==> src/rtl/can_pkg.sv <==
`default_nettype none
// ============================================================================
//  Module   : can_pkg
//  Purpose  : Shared types and constants for the CAN 2.0A receive sequencer:
//             field/state codes, fixed field lengths, CRC-15 polynomial,
//             error codes and a single-bit CRC-15 update helper.
//  Revision : 1.0  initial release
// ============================================================================
package can_pkg;

   // Field the receiver is currently expecting; also exported as the state code
   typedef enum logic [3:0] {
      WAIT_IDLE = 4'd0,
      IDLE      = 4'd1,
      ID        = 4'd2,
      RTR       = 4'd3,
      IDE       = 4'd4,
      R0        = 4'd5,
      DLC       = 4'd6,
      DATA      = 4'd7,
      CRC       = 4'd8,
      CRC_DEL   = 4'd9,
      ACK       = 4'd10,
      ACK_DEL   = 4'd11,
      EOF       = 4'd12,
      IFS       = 4'd13
   } field_t;

   // Fixed field lengths in bits
   localparam int LEN_ID  = 11;
   localparam int LEN_DLC = 4;
   localparam int LEN_CRC = 15;
   localparam int LEN_EOF = 7;
   localparam int LEN_IFS = 3;

   localparam logic [14:0] CRC15_POLY = 15'h4599;

   // Error codes reported with the err pulse
   localparam logic [2:0] ERR_NONE  = 3'd0;
   localparam logic [2:0] ERR_STUFF = 3'd1;
   localparam logic [2:0] ERR_FORM  = 3'd2;
   localparam logic [2:0] ERR_CRC   = 3'd3;
   localparam logic [2:0] ERR_EXT   = 3'd4;

   // One CRC-15 step: feedback is the incoming bit XOR the register MSB
   function automatic logic [14:0] crc15_step(input logic [14:0] crc, input logic b);
      logic fb;
      fb = b ^ crc[14];
      return {crc[13:0], 1'b0} ^ (fb ? CRC15_POLY : 15'h0000);
   endfunction

endpackage
`default_nettype wire

==> src/rtl/can_crc15.sv <==
`default_nettype none
// ============================================================================
//  Module   : can_crc15
//  Purpose  : CRC-15 (CAN) accumulation register, one bit per shift_en.
//             clr has priority over shift_en.
//  Revision : 1.0  initial release
// ============================================================================
module can_crc15
   import can_pkg::*;
(
   input  logic        clkin,
   input  logic        rst,
   input  logic        clr,
   input  logic        shift_en,
   input  logic        bit_in,
   output logic [14:0] crc
);

   logic [14:0] r_crc;

   // Clear on reset/SOF, otherwise fold in one destuffed bit per enable
   always_ff @(posedge clkin) begin
      if (rst || clr) begin
         r_crc <= 15'h0000;
      end else if (shift_en) begin
         r_crc <= crc15_step(r_crc, bit_in);
      end
   end

   assign crc = r_crc;

endmodule
`default_nettype wire

==> src/rtl/can_frame_sequencer.sv <==
`default_nettype none
// ============================================================================
//  Module   : can_frame_sequencer
//  Purpose  : Receive-side CAN 2.0A base-frame field sequencer. Walks the
//             frame field by field, gates the unstuffer, extracts the
//             frame contents, checks CRC-15 and form, and reports completion
//             or abort.
//  Revision : 1.0  initial release
// ============================================================================
module can_frame_sequencer
   import can_pkg::*;
#(
   parameter int IDLE_BITS = 11,
   parameter int MAX_BYTES = 8
) (
   input  logic        clkin,
   input  logic        rst,
   input  logic        bit_valid,
   input  logic        bit_in,
   input  logic        stuff_err,
   output logic        unstuff_en,
   output logic [3:0]  field,
   output logic [10:0] frame_id,
   output logic        frame_rtr,
   output logic [3:0]  frame_dlc,
   output logic [7:0]  data_byte,
   output logic        data_valid,
   output logic [14:0] crc_rx,
   output logic        ack_seen,
   output logic        frame_ok,
   output logic        err,
   output logic [2:0]  err_code,
   output logic        bus_idle
);

   localparam logic [6:0] c_IDLE_LAST = 7'(IDLE_BITS - 1);
   localparam logic [6:0] c_ID_LAST   = 7'(LEN_ID - 1);
   localparam logic [6:0] c_DLC_LAST  = 7'(LEN_DLC - 1);
   localparam logic [6:0] c_CRC_LAST  = 7'(LEN_CRC - 1);
   localparam logic [6:0] c_EOF_LAST  = 7'(LEN_EOF - 1);
   localparam logic [6:0] c_IFS_LAST  = 7'(LEN_IFS - 1);
   localparam logic [3:0] c_MAX_BYTES = 4'(MAX_BYTES);

   field_t      r_field;
   logic [6:0]  r_bit_cnt;
   logic [6:0]  r_data_bits;
   logic        r_unstuff_en;
   logic [10:0] r_id;
   logic        r_rtr;
   logic [3:0]  r_dlc;
   logic [6:0]  r_shift;
   logic [7:0]  r_data_byte;
   logic        r_data_valid;
   logic [14:0] r_crc_rx;
   logic        r_ack_seen;
   logic        r_frame_ok;
   logic        r_err;
   logic [2:0]  r_err_code;
   logic        r_bus_idle;

   logic [14:0] w_crc;
   logic        w_stuff_hit;
   logic        w_crc_clr;
   logic        w_crc_shift;
   logic        w_err_hit;
   logic [2:0]  w_err_sel;
   logic [3:0]  w_dlc_shift;
   logic [3:0]  w_bytes;
   logic [6:0]  w_data_bits;

   // A stuff violation only counts while the unstuffer is enabled
   assign w_stuff_hit = bit_valid && r_unstuff_en && stuff_err;

   // SOF clears the CRC; SOF itself is a 0 into a zero register, so no shift needed
   assign w_crc_clr   = bit_valid && (r_field == IDLE) && !bit_in;
   assign w_crc_shift = bit_valid && !w_stuff_hit &&
                        (r_field inside {ID, RTR, IDE, R0, DLC, DATA});

   // Payload length decided on the last DLC bit; RTR frames carry no data
   assign w_dlc_shift = {r_dlc[2:0], bit_in};
   assign w_bytes     = r_rtr ? 4'd0 :
                        ((w_dlc_shift > c_MAX_BYTES) ? c_MAX_BYTES : w_dlc_shift);
   assign w_data_bits = {w_bytes, 3'b000};

   can_crc15 u_crc (
      .clkin    (clkin),
      .rst      (rst),
      .clr      (w_crc_clr),
      .shift_en (w_crc_shift),
      .bit_in   (bit_in),
      .crc      (w_crc)
   );

   // Error detection for the bit currently offered; stuff errors take precedence
   always_comb begin
      w_err_hit = 1'b0;
      w_err_sel = ERR_NONE;
      if (w_stuff_hit) begin
         w_err_hit = 1'b1;
         w_err_sel = ERR_STUFF;
      end else if (bit_valid) begin
         case (r_field)
            IDE: begin
               if (bit_in) begin
                  w_err_hit = 1'b1;
                  w_err_sel = ERR_EXT;
               end
            end
            CRC_DEL: begin
               if (!bit_in) begin
                  w_err_hit = 1'b1;
                  w_err_sel = ERR_FORM;
               end else if (r_crc_rx != w_crc) begin
                  w_err_hit = 1'b1;
                  w_err_sel = ERR_CRC;
               end
            end
            ACK_DEL: begin
               if (!bit_in) begin
                  w_err_hit = 1'b1;
                  w_err_sel = ERR_FORM;
               end
            end
            EOF: begin
               // A dominant last EOF bit is an overload indication, not an error
               if (!bit_in && (r_bit_cnt != c_EOF_LAST)) begin
                  w_err_hit = 1'b1;
                  w_err_sel = ERR_FORM;
               end
            end
            default: ;
         endcase
      end
   end

   // Field sequencer: advances one step per valid bit, pulses clear every cycle
   always_ff @(posedge clkin) begin
      if (rst) begin
         r_field      <= WAIT_IDLE;
         r_bit_cnt    <= 7'd0;
         r_data_bits  <= 7'd0;
         r_unstuff_en <= 1'b0;
         r_id         <= 11'd0;
         r_rtr        <= 1'b0;
         r_dlc        <= 4'd0;
         r_shift      <= 7'd0;
         r_data_byte  <= 8'd0;
         r_data_valid <= 1'b0;
         r_crc_rx     <= 15'd0;
         r_ack_seen   <= 1'b0;
         r_frame_ok   <= 1'b0;
         r_err        <= 1'b0;
         r_err_code   <= ERR_NONE;
         r_bus_idle   <= 1'b0;
      end else begin
         r_data_valid <= 1'b0;
         r_frame_ok   <= 1'b0;
         r_err        <= 1'b0;
         if (bit_valid) begin
            if (w_err_hit) begin
               // Abort: partial fields stay as received, the offending bit is dropped
               r_err        <= 1'b1;
               r_err_code   <= w_err_sel;
               r_unstuff_en <= 1'b0;
               r_field      <= WAIT_IDLE;
               r_bit_cnt    <= 7'd0;
               r_bus_idle   <= 1'b0;
            end else begin
               case (r_field)
                  WAIT_IDLE: begin
                     if (!bit_in) begin
                        r_bit_cnt <= 7'd0;
                     end else if (r_bit_cnt == c_IDLE_LAST) begin
                        r_bit_cnt  <= 7'd0;
                        r_field    <= IDLE;
                        r_bus_idle <= 1'b1;
                     end else begin
                        r_bit_cnt <= r_bit_cnt + 7'd1;
                     end
                  end
                  IDLE: begin
                     if (!bit_in) begin
                        r_field      <= ID;
                        r_bus_idle   <= 1'b0;
                        r_bit_cnt    <= 7'd0;
                        r_ack_seen   <= 1'b0;
                        r_err_code   <= ERR_NONE;
                        r_unstuff_en <= 1'b1;
                     end
                  end
                  ID: begin
                     r_id <= {r_id[9:0], bit_in};
                     if (r_bit_cnt == c_ID_LAST) begin
                        r_bit_cnt <= 7'd0;
                        r_field   <= RTR;
                     end else begin
                        r_bit_cnt <= r_bit_cnt + 7'd1;
                     end
                  end
                  RTR: begin
                     r_rtr   <= bit_in;
                     r_field <= IDE;
                  end
                  IDE: r_field <= R0;
                  R0: begin
                     r_bit_cnt <= 7'd0;
                     r_field   <= DLC;
                  end
                  DLC: begin
                     r_dlc <= w_dlc_shift;
                     if (r_bit_cnt == c_DLC_LAST) begin
                        r_bit_cnt   <= 7'd0;
                        r_data_bits <= w_data_bits;
                        r_field     <= (w_bytes == 4'd0) ? CRC : DATA;
                     end else begin
                        r_bit_cnt <= r_bit_cnt + 7'd1;
                     end
                  end
                  DATA: begin
                     r_shift <= {r_shift[5:0], bit_in};
                     if (r_bit_cnt[2:0] == 3'd7) begin
                        r_data_byte  <= {r_shift, bit_in};
                        r_data_valid <= 1'b1;
                     end
                     if (r_bit_cnt == r_data_bits - 7'd1) begin
                        r_bit_cnt <= 7'd0;
                        r_field   <= CRC;
                     end else begin
                        r_bit_cnt <= r_bit_cnt + 7'd1;
                     end
                  end
                  CRC: begin
                     r_crc_rx <= {r_crc_rx[13:0], bit_in};
                     if (r_bit_cnt == c_CRC_LAST) begin
                        r_bit_cnt    <= 7'd0;
                        r_unstuff_en <= 1'b0;
                        r_field      <= CRC_DEL;
                     end else begin
                        r_bit_cnt <= r_bit_cnt + 7'd1;
                     end
                  end
                  CRC_DEL: r_field <= ACK;
                  ACK: begin
                     if (!bit_in) begin
                        r_ack_seen <= 1'b1;
                     end
                     r_field <= ACK_DEL;
                  end
                  ACK_DEL: begin
                     r_bit_cnt <= 7'd0;
                     r_field   <= EOF;
                  end
                  EOF: begin
                     if (r_bit_cnt == c_EOF_LAST) begin
                        r_bit_cnt  <= 7'd0;
                        r_frame_ok <= 1'b1;
                        r_field    <= bit_in ? IFS : WAIT_IDLE;
                     end else begin
                        r_bit_cnt <= r_bit_cnt + 7'd1;
                     end
                  end
                  IFS: begin
                     if (!bit_in) begin
                        r_bit_cnt <= 7'd0;
                        r_field   <= WAIT_IDLE;
                     end else if (r_bit_cnt == c_IFS_LAST) begin
                        r_bit_cnt  <= 7'd0;
                        r_field    <= IDLE;
                        r_bus_idle <= 1'b1;
                     end else begin
                        r_bit_cnt <= r_bit_cnt + 7'd1;
                     end
                  end
                  default: begin
                     r_bit_cnt <= 7'd0;
                     r_field   <= WAIT_IDLE;
                  end
               endcase
            end
         end
      end
   end

   assign unstuff_en = r_unstuff_en;
   assign field      = r_field;
   assign frame_id   = r_id;
   assign frame_rtr  = r_rtr;
   assign frame_dlc  = r_dlc;
   assign data_byte  = r_data_byte;
   assign data_valid = r_data_valid;
   assign crc_rx     = r_crc_rx;
   assign ack_seen   = r_ack_seen;
   assign frame_ok   = r_frame_ok;
   assign err        = r_err;
   assign err_code   = r_err_code;
   assign bus_idle   = r_bus_idle;

endmodule
`default_nettype wire

==> config.mk <==
export PLATFORM = ihp-sg13g2
export DESIGN_NAME = can_frame_sequencer
export DESIGN_NICKNAME = d
export VERILOG_FILES = /design/src/rtl/can_pkg.sv /design/src/rtl/can_crc15.sv /design/src/rtl/can_frame_sequencer.sv
export SDC_FILE = /design/constraint.sdc
export NUM_CORES = 1
export LEC_CHECK = 0
export BUFFER_PORTS_ARGS = -buffer_cell sg13g2_buf_2
export CAP_MARGIN = 20
export CORE_MARGIN = 17
export CORE_UTILIZATION = 32
export DETAILED_ROUTE_END_ITERATION = 6
export GPL_TIMING_DRIVEN = 0
export REMOVE_ABC_BUFFERS = 1
export SETUP_SLACK_MARGIN = 0.3
export SLEW_MARGIN = 20
export SYNTH_ARGS = -nofsm -noshare
export SYNTH_HDL_FRONTEND = slang
export SYNTH_SLANG_ARGS = --single-unit
==> constraint.sdc <==
create_clock -name clkin -period 1.9 [get_ports clkin]
set_input_delay 0.475 -clock clkin [delete_from_list [all_inputs] [get_ports clkin]]
set_output_delay 0.475 -clock clkin [all_outputs]
set_load 0.005 [all_outputs]
==> metrics list, run 1 <==
- Outcome: finished with violations
- The checks that failed: fanout limit.
- Setup repair after global routing could not meet its margin everywhere.
* Power density of the placed cells: 378 mW/mm^2
- For this design, the sink count on the clock tree is 85.
- Syn avg cell area: about 15 um^2
* Pin count of the biggest net entering global routing: 17
* Worst Setup Path Type: flop to flop
- Worst rel slew slack: 0.848
* Vias in the first global route: about 4500
* Layout area overhead: 31.2%
- In this run the clock root is driven by a buf_8.
* First-pass DRT Iterations: 5
- Of all nets on the critical path, the largest fanout is 5.
* Post-CTS clock slew at the launch and capture registers of the worst setup and hold paths: approximately 30 ps
* Routed wire length on Metal3: about 7800 um
* Total number of nets in the final design: just under 800
- Clock latency of the later-clocked register in the worst-skew pair: 310 ps
- Number of buffers added by the clock tree synthesis step: 17
* Setup crit end kind: flop
- Number of diodes added for antenna fixing: 0
- The clock period could shrink to ~1700 ps.
- In this run, synthesis produced a sequential element count of 85.
* Max Used Layer: Metal5
* Die extent in x: 201 um
* Via density per instance: about 5.7
- At the pin with the least slew margin, the transition time is 380 ps.
- Summed over all cells, the static leakage comes to about 1000 nW.
- The number of max-fanout violations in the final report came to 1.
* Worst endpoint required time: around 2100 ps
* HP Class: flop to flop
- In the detailed route, the total length drawn on Metal4 is 832 um.
- For the final routed database, the setup TNS stands at 0 ps.
* Post-route Metal2 wirelength: ~10000 um
- GR Overflow Total: 0
- Number of cell rows: 43
* Number of well taps: 0
- In the global route stage, overall resource usage came out at 0.0633.
* Distinct cells, synth: 35
* Total length of routed wires: approximately 19000 um
- Data arrives at the worst endpoint at around 1900 ps.
* Global placement routability congestion: between 0.4 and 0.5
- The detailed router finished its first iteration with 196 violations.
* H-tree depth: 4
- In this run, post-CTS hold repair placed 0 buffers.
- For this run, the number of Yosys warnings is 1.
- Detailed-placement wirelength estimate: ~14000 um
* Final Hold Vio Count: 0
* Most used flip-flop cell after synthesis: dfrbpq_1
* Fillcell total: ~1700
- Via Count: between 4000 and 5000
* Placeable core region: around 0.027 mm^2
- Max Fclk: between 0.5 and 0.6 GHz
- Per-cell routed wire length: approximately 24 um
- Setup clock skew after layout: 16.0 ps
* Die Footprint: approximately 0.040 mm^2
- Die Span Y: 201 um
- Number of pins with negative max-slew slack in the final report: 0
- Final routed DRC violation total: 0
- In this run the deepest clock path goes through 2 buffers.
* Ports placed on the boundary: 57
- During placement, the flow inserted port buffers numbering 56.
* Gate count of the mapped netlist: roughly 580
- Fraction of layout instances using a drive strength above 1: 0.227
- In this run the cell area of the synthesized design comes to just under 0.009 mm^2.
- Max-cap check violation count: 0
- Across the VDD grid, the largest voltage drop is 6760 uV.
* Kind of start point of the critical path: flop
* Global-route wire length before repair: ~29000 um
- Setup violations remaining at the end of the flow were counted as 0.
* Initial antenna violation count: 0
* Seq/Total Area, Yosys: 0.468
- Hold WS: ~300 ps
* Number of nets with antenna violations after detailed routing: 0
- Starting density of the core: 0.329
* Utilization after layout: 0.432
- Clock tree from TritonCTS: built
* Final clock period utilization by the worst path: 0.897
-- area by class of cell --
cell class	count	area (um^2)	area share
Tie cell	85	617	0.0529
Clock inverter	11	59.9	0.00513
Clock buffer	17	749	0.0642
Inverter	12	78.0	0.00669
Timing Repair Buffer	151	1690	0.145
Sequential cell	85	4180	0.358
Multi-Input combinational cell	433	4290	0.368
-- power by group --
group,total (mW),internal [mW],switching (mW)
combinational,0.122,0.0419,0.0805
sequential,2.43,2.43,0.00180
clock,1.86,1.28,0.580
total,4.41,3.74,0.662
-- metal layers --
| metal | up-vias | track usage |
|---|---|---|
| Metal3 | 149 | 0.0966 |
| Metal4 | 4 | 0.000777 |
| Metal2 | 1983 | 0.163 |
| Metal1 | 2373 | - |
| Metal5 | - | 0 |
-- cells in the mapped netlist (all sizes together), types with 11 or more instances --
cell type / n / share of area
nand4: 13 / 0.016
buf: 45 / 0.059
a22oi: 11 / 0.013
nand2b: 20 / 0.020
inv: 12 / 0.0080
nor2: 27 / 0.022
nand2: 121 / 0.10
nor3: 18 / 0.018
o21ai: 26 / 0.027
xnor2: 24 / 0.039
a21oi: 89 / 0.10
nand3: 24 / 0.024
nor2b: 14 / 0.015
dfrbpq: 85 / 0.47
-- final timing paths --
kind         slack, ps  cells past startpoint         start           end
max                200                     11  r_bit_cnt[5]  r_bit_cnt[5]
min reg2reg        300                      2  data_byte[0]  data_byte[0]
min                300                      2  data_byte[0]  data_byte[0]
max reg2reg        200                     11  r_bit_cnt[5]  r_bit_cnt[5]
-- sequential cells by signal, indices dropped and copies added (netlist names), 3 cells and up --
signal	count
r_data_bits	4
crc_rx	15
u_crc.crc	15
frame_id	11
field	4
err_code	3
r_shift	7
frame_dlc	4
data_byte	8
r_bit_cnt	7
-- through the flow --
stage / std cells / worst slack (ps) / power (mW) / area (um^2)
after CTS: 773 / 258 / 4.44 / 11200
final: 794 / 196 / 4.41 / 11700
after detailed placement: 718 / -805 / 2.54 / 9830
after global placement: 671 / -964 / 2.53 / 9490
after floorplan: 615 / -275 / 2.50 / 8980
after global routing: 794 / 96.2 / 4.54 / 11700
-- worst max-delay path: stages, from the launching register on --
cell      delay, ps
dfrbpq_2        190
nor3_2          110
nand4_1         220
a221oi_1        190
buf_2           150
buf_8            90
nand4_1         170
a22oi_1         130
buf_4           130
buf_8            70
nand3_1          70
o21ai_1          40
-- layout by cell type, fill, tap and decap left out, types with 2 or more instances in the layout --
cell type  netlist  routed
a21oi_1         73      68
a21oi_2         16      21
a221oi_1         2       2
a22oi_1         11      11
and2_1           7       6
and3_1           5       5
buf_1           22      60
buf_16           0      22
buf_2            5      66
buf_4           12       7
buf_8            6      13
dfrbpq_1        85      77
dfrbpq_2         0       8
inv_1           11      20
inv_4            1       2
mux2_1           4       4
nand2_1        111     105
nand2_2         10      16
nand2b_1        20      18
nand2b_2         0       2
nand3_1         24      24
nand3b_1         3       3
nand4_1         13      13
nor2_1          26      21
nor2_2           1       6
nor2b_1         13      12
nor2b_2          1       2
nor3_1          18      12
nor3_2           0       6
nor4_1           8       5
nor4_2           2       5
o21ai_1         26      26
or2_1            5       5
or3_1            3       3
tiehi            1      85
xnor2_1         24      24
xor2_1           3       3
-- cell families (layout without fill, tap and decap cells) --
kind of cell,Yosys count,after routing,share of synthesized area
buffers and inverters,57,191,0.0665
AND/OR/NAND/NOR,272,272,0.265
XOR/XNOR,27,27,0.0441
AO/OA/AOI/OAI,130,130,0.147
flip-flops,85,85,0.468
other,1,85,0.000817
multiplexers,4,4,0.00817
-- what timing repair did --
| action | 4_1_cts | 5_1_grt |
|---|---|---|
| pin swaps | 13 | 30 |
| setup buffers | 27 | 21 |
| gates resized for setup | 57 | 48 |
| endpoints found under the setup margin | 69 | 67 |
| gates cloned | 0 | 0 |
Note: power is estimated with default switching activity, not from simulation.
==> inputs of run 2 (changes only) <==
CELL_PAD_IN_SITES_DETAIL_PLACEMENT = 1   (was default)
CELL_PAD_IN_SITES_GLOBAL_PLACEMENT = 1   (was default)
CTS_CLUSTER_SIZE = 7   (was default)
PLACE_DENSITY_LB_ADDON = 0.1   (was default)
==> run 2 against run 1 <==
Compared with the run above: the run still ends with fanout limit unresolved; highest routed layer is now Metal4; largest cell class unchanged; routed wire length is 13% higher; worst setup slack better by 15 ps; critical path type is now primary input to flop; combinational power hardly changed.
==> metrics list, run 2 (same netlist as run 1, synthesis figures left out) <==
* Outcome: finished with violations
- Failing checks: fanout limit
- The hold buffer count at cts was 0 (unchanged).
- The pin count of the biggest net entering global routing came to 17 (unchanged).
* Critical path data arrival time: 1860 ps (-20 ps)
- Initial antenna violation count: 0 (unchanged)
- The total leakage power is 946 nW (-7.5%).
* Port Buffer Count: 56 (unchanged)
- The total wire length came to 21500 um (+13%).
- The number of diodes added for antenna fixing came to 0 (unchanged).
* Ports placed on the boundary: 57 (unchanged)
* Number of stages on the worst hold path: 2 (unchanged)
- Post-CTS clock slew at the launch and capture registers of the worst setup and hold paths: 30 ps (about the same)
- Design internal power: 3.74 mW (-0.13%)
- The actual transition at the worst max-transition pin came to 395 ps (+14.4 ps).
- Final cell area excluding filler cells: 0.0118 mm^2 (+0.82%)
- Power density of the placed cells: 378 mW/mm^2 (+0.15%)
* Global placement routability congestion: 0.485 (+2.8%)
- The via count of the first global-routing pass is 4755 (+5.4%).
* Net switching power: 0.710 mW (+7.2%)
- Number of cell instances on the worst register-to-register path: 14 (+3)
- Setup crit end kind: flop
- Global-route total usage across every layer: 0.0723 (+0.00902)
* Worst endpoint required time: 2070 ps (about the same)
* Leading cell type in the layout, fill and taps excluded: nand2_1
* Hold WS: 294 ps (-0.859 ps)
* Number of buffers added by the clock tree synthesis step: 17 (unchanged)
* Global-route wire length before repair: 32900 um (+13%)
* R2R Path End: crc_rx[7]
- Via Count: 4512 (+0.067%)
- Worst vdd ir: 7720 uV (+14%)
- The count of pins over their slew limit came to 0 (unchanged).
- The remaining design rule violation count came to 0 (unchanged).
- The count of TritonRoute iterations in the first routing pass is 4 (-1).
* Detailed-placement wirelength estimate: 15700 um (+14%)
- Period minus WS final: 1690 ps (-14.6 ps)
- Net switching share of the total power: 0.160 (+0.00931)
- Clock power frac: 0.427 (+0.006)
- The tightest min-delay check is of the flop to flop type.
- By startpoint and endpoint, the worst setup path is classified as primary input to flop.
- Fraction of layout instances using a drive strength above 1: 0.246 (+0.0190)
- The setup slack on the worst flop-to-flop path was 230 ps (+30 ps).
* Setup clock skew after layout: 2.90 ps (-13.0 ps)
- Most frequent cells in the layout: nand2_1, tiehi, dfrbpq_1, buf_2, a21oi_1
- Final Setup Violations: 0 (unchanged)
- The starting density of the core is 0.329 (unchanged).
* Placeable core region: 0.0270 mm^2 (unchanged)
- Buffer cell driving the clock tree root: buf_8
* Critical path, cell by cell: buf_2 > buf_8 > buf_4 > nor2_1 > a221oi_1 > buf_2 > buf_8 > inv_4 > nor4_2 > buf_2 > buf_8 > buf_16 > buf_16 > nand2b_1 > a21oi_2
* Combinational group share of total power: 0.027 (about the same)
- The highest cell delay on the worst timing path was 160 ps (-60 ps).
- The number of max-fanout violations in the final report is 1 (unchanged).
* Min-delay src: data_byte[3]
- The maximum operating frequency came to 0.592 GHz (+0.86%).
- Worst rel slew slack: 0.843 (-0.00573)
* Final Hold Vio Count: 0 (unchanged)
- The summed negative setup slack over all endpoints was 0 ps (unchanged).
- The average detailed-routed wire length per instance was 26.7 um (+12%).
- The clock latency of the later-clocked register in the worst-skew pair is 300 ps (about the same).
- The total instance count after detailed placement is 717 (-0.14%).
* Worst r2r src: r_bit_cnt[5]
- The number of nets still failing antenna checks after routing is 0 (unchanged).
- Number of well taps: 0 (unchanged)
* Die extent in x: 201 um (unchanged)
* Clk buf depth: 2 (unchanged)
- The top fanout value on the critical path came to 8 (+3).
* Die Span Y: 201 um (unchanged)
- The area of the die came to 0.0403 mm^2 (unchanged).
- The deepest level of the CTS H-tree came to 4 (unchanged).
* Total number of nets in the final design: 802 (+1.5%)
- Max-cap check violation count: 0 (unchanged)
- The instance area at placement was 0.00982 mm^2 (about the same).
* Setup repair after global routing missed its margin: yes
- Number of cells in the finished layout apart from fillers: 806 (+1.5%)
* Cell at the slowest stage of the critical path: a221oi_1
* Kind of start point of the critical path: primary input
- The count of routing violations after the opening detailed-route iteration was 184 (-6.1%).
* Relative contribution of sequential cells to total power: 0.545 (-0.006)
- Clock tree from TritonCTS: built
* Layout area overhead: 32.3%
* GR Overflow Total: 0 (unchanged)
* Worst Hold End: data_byte[3]
- The number of sinks handled by clock tree synthesis is 85 (unchanged).
* Number of cell rows: 43 (unchanged)
- Final clock period utilization by the worst path: 0.889 (-0.00767)
* Via density per instance: 5.60 (-1.4%)
[run 2: cell count changes in the layout (fill, tap and decap cells not counted), moves of 3 or more]
cell      before  now
buf_16        22   19
buf_1         60   64
dfrbpq_2       8   14
buf_2         66   71
dfrbpq_1      77   71
buf_8         13   19
inv_2          1    4
[run 2: final cells by class]
type,instances,area (um^2)
multi-input combinational,433,4290
inverter,12,78.0
clock inverter,11,59.9
timing repair buffer,163,1770
fill,1906,15200
sequential,85,4190
clock buffer,17,749
tie,85,617
[run 2: metal layers]
layer   share of wire  vias to the layer above  track usage  wire length (um)
Metal1              -                     2400            -                 -
Metal4          0.019                        0     0.000998               409
Metal5              0                        -            0                 0
Metal3           0.42                       54        0.112              9130
Metal2           0.56                     2058        0.184             12000
[run 2: power groups by stage]
stage	Combinational, mW	Sequential, mW	Clock, mW
finish	0.121	2.43	1.90
global route	0.135	2.43	2.03
CTS	0.111	2.43	1.95
detailed placement	0.0992	2.45	0
global placement	0.0852	2.45	0
floorplan	0.0482	2.45	0
[run 2: how the worst max path moves through the flow]
stage | slack [ps] | from | to
after global routing | 110 | r_bit_cnt[5] | r_bit_cnt[5]
after CTS | 290 | r_bit_cnt[6] | crc_rx[7]
after detailed placement | -870 | bit_in | crc_rx[7]
final | 210 | bit_in | crc_rx[7]
after global placement | -1070 | bit_in | crc_rx[7]
after floorplan | -270 | field[0] | crc_rx[14]
[run 2: critical path, delay by kind of cell]
family                 cells  cell delay [ps]
AND/OR/NAND/NOR            3              240
AO/OA/AOI/OAI              2              220
buffers and inverters     10              930
[run 2: timing repair]
action / in CTS / in global routing
pin swaps: 21 / 33
setup buffers: 37 / 24
gates resized for setup: 89 / 34
setup endpoints to repair: 75 / 62
[run 2: per-stage QoR]
stage / power (mW) / setup slack (ps) / utilization
after detailed placement: 2.55 / -873 / 0.364
final: 4.45 / 211 / 0.436
after CTS: 4.49 / 290 / 0.420
after floorplan: 2.50 / -275 / -
after global routing: 4.59 / 106 / 0.436
after global placement: 2.53 / -1070 / 0.351
==> inputs of run 3 (changes only) <==
CTS_BUF_LIST = sg13g2_buf_4 sg13g2_buf_8   (was default)
==> run 3 against run 2 <==
Compared with the run above: the run still ends with fanout limit unresolved; critical path depth down 2; critical path type unchanged; cell count unchanged; critical endpoint is now r_bit_cnt[5]; global-route usage about the same; largest power group unchanged; utilization down 1.1 points.
==> metrics list, run 3 (same netlist as run 1, synthesis figures left out) <==
- Outcome: finished with violations
* Failing checks: fanout limit
- The combinational cell fraction of total power was 0.032 (+0.005).
- The maximum operating frequency came to 0.585 GHz (-1.1%).
- The top fanout value on the critical path came to 8 (unchanged).
* Number of buffers added by the clock tree synthesis step: 17 (unchanged)
- Slack of the worst reg-to-reg path: 200 ps (-30 ps)
- Initial antenna violation count: 0 (unchanged)
- H-tree depth: 4 (unchanged)
- Final Setup Violations: 0 (unchanged)
* Worst endpoint required time: 2000 ps (-70 ps)
- The maximum clock path buffer count is 2 (unchanged).
- The instance area at placement came to 0.00982 mm^2 (unchanged).
- The number of diodes added for antenna fixing was 0 (unchanged).
* Vias in the first global route: 4784 (+0.61%)
- Violation count after the first detailed-route iteration: 203 (+10%)
- The number of buffers inserted by port buffering was 56 (unchanged).
- Max-cap check violation count: 0 (unchanged)
- The cell depth of the worst hold path was 2 (unchanged).
* Critical path, cell by cell: buf_4 > buf_8 > buf_8 > nor2_1 > a221oi_1 > buf_2 > buf_8 > nand4_1 > buf_4 > a22oi_1 > buf_2 > nand3_1 > o21ai_1
- Die Footprint: 0.0403 mm^2 (unchanged)
- Per-cell routed wire length: 26.7 um (about the same)
- The routed length on Metal3 came to 9040 um (-1.1%).
- Critical Path Most Common Cell: buf_8
- The number of nets still failing antenna checks after routing came to 0 (unchanged).
* Worst Hold End: data_byte[7]
* Setup clock skew after layout: 5.62 ps (+2.72 ps)
* Final clock period utilization by the worst path: 0.899 (+0.00973)
- Power density of the placed cells: 326 mW/mm^2 (-14%)
* Static leakage: 956 nW (+1.1%)
* Placeable core region: 0.0270 mm^2 (unchanged)
- The clock-pin slew on the worst setup and hold paths came to 30 ps (about the same).
* Layout area overhead: 28.9%
- The filler cell count in the final layout came to 1931 (+1.3%).
* Design internal power: 3.13 mW (-16%)
- The minimum setup slack in the final design was 192 ps (-18.5 ps).
* Detailed-routed wire length on Metal4: 724 um (+77%)
- Transition time at the pin with the least slew margin: 407 ps (+11.9 ps)
* Cell at the slowest stage of the critical path: a221oi_1
- Fraction of layout instances using a drive strength above 1: 0.251 (+0.00496)
- The number of placement rows came to 43 (unchanged).
* Most frequent cells in the layout: nand2_1, tiehi, dfrbpq_1, buf_2, a21oi_1
- Global-route wire length before repair: 32700 um (-0.37%)
- Number of well taps: 0 (unchanged)
- The number of sinks handled by clock tree synthesis was 85 (unchanged).
- In this run the critical register-to-register path is launched from r_bit_cnt[5].
* Clock power frac: 0.318 (-0.109)
* Ports placed on the boundary: 57 (unchanged)
* Kind of start point of the critical path: primary input
- Setup repair after global routing missed its margin: yes
- Number of cell instances on the worst register-to-register path: 12 (-2)
* Post-route Metal2 wirelength: 11800 um (-1.7%)
* Clock latency of the later-clocked register in the worst-skew pair: 230 ps (-70 ps)
- Die Span Y: 201 um (unchanged)
* GR Overflow Total: 0 (unchanged)
- The worst register-to-register path ends at r_bit_cnt[5].
- The switching power total is 0.604 mW (-15%).
- The final hold violation count was 0 (unchanged).
- First-pass DRT Iterations: 4 (unchanged)
- Min-delay src: r_shift[6]
- Kind of cell adding the most delay to the critical path: buffers and inverters
* Setup crit end kind: flop
* Via Count: 4526 (+0.31%)
- Final routed DRC violation total: 0 (unchanged)
- The number of vias per cell after detailed routing came to 5.62 (+0.31%).
* Buffer cell driving the clock tree root: buf_8
* Leading cell type in the layout, fill and taps excluded: nand2_1
* Net switching share of the total power: 0.162 (+0.00232)
- Clock tree from TritonCTS: built
- The sequential fraction of design power came to 0.650 (+0.105).
- Global-route total usage across every layer: 0.0718 (-0.000464)
- Number of gates on the worst path with buffers counted: 13 (-2)
* Max-fanout violation count: 1 (unchanged)
- The data arrival time of the worst path was 1810 ps (-50 ps).
- Count of buffer and inverter cells on the critical path: 7 (-3)
- Number of pins with negative max-slew slack in the final report: 0 (unchanged)
* Worst Setup Path Type: primary input to flop
* Final cell area excluding filler cells: 0.0115 mm^2 (-2.5%)
- Worst vdd ir: 5350 uV (-31%)
* Peak per-stage delay on the critical path: 160 ps (about the same)
- Detailed-placement wirelength estimate: 15700 um (unchanged)
- Worst rel slew slack: 0.838 (-0.00475)
- Pin count of the biggest net entering global routing: 17 (unchanged)
- The placer congestion estimate is 0.485 (unchanged).
* Period minus WS final: 1710 ps (+18.5 ps)
- Accumulated negative setup slack: 0 ps (unchanged)
* Starting density of the core: 0.329 (unchanged)
- The number of nets in the layout came to 802 (unchanged).
- The min-delay analysis places its worst path in the category flop to flop.
- Setup WS pre-CTS: -873 ps (unchanged)
- The total wire length was 21500 um (about the same).
* Die extent in x: 201 um (unchanged)
## run 3: area by class of cell
type,instances,area (um^2),area share
Multi-Input combinational cell,433,4310,0.376
Sequential cell,85,4190,0.365
Timing Repair Buffer,163,1810,0.158
Tie cell,85,617,0.0538
Clock buffer,17,401,0.0350
Inverter,12,79.8,0.00697
Clock inverter,11,59.9,0.00522
## run 3: worst max path at each step
stage	startpoint	to	slack (ps)
floorplan	field[0]	crc_rx[14]	-270
global placement	bit_in	crc_rx[7]	-1070
detailed placement	bit_in	crc_rx[7]	-870
CTS	r_bit_cnt[4]	r_bit_cnt[6]	260
global route	r_bit_cnt[4]	r_bit_cnt[5]	50
finish	bit_in	r_bit_cnt[5]	190
## run 3: timing repair
action                                  CTS  global route
setup buffers                            36            25
endpoints found under the setup margin   78            62
hold buffers                              0             0
gates resized for setup                  83            46
pin swaps                                20            34
cloned                                    0             0
## run 3: power groups by stage
stage | Combinational (mW) | Clock, mW | Sequential [mW]
after floorplan | 0.0482 | 0 | 2.45
after global placement | 0.0852 | 0 | 2.45
after detailed placement | 0.0992 | 0 | 2.45
after CTS | 0.114 | 1.23 | 2.42
after global routing | 0.135 | 1.31 | 2.42
final | 0.120 | 1.19 | 2.43
## run 3: routing by layer
metal,up-vias,share of wire,track usage
Metal5,-,0,0
Metal3,77,0.42,0.110
Metal4,0,0.034,0.00166
Metal2,2055,0.55,0.184
Metal1,2394,-,-
## run 3: tightest hold or removal path: stages, from the launching register on
cell	delay, ps
dfrbpq_1	180
nand2_1	30
a21oi_1	50
## run 3: stage by stage
step                      hold WS, ps  power (mW)  cells  utilization
final                             294        3.73    806        0.425
after CTS                         299        3.77    781        0.406
after detailed placement          290        2.55    717        0.364
after global routing              310        3.86    806        0.425
after global placement            283        2.53    671        0.351
after floorplan                   266        2.50    615            -
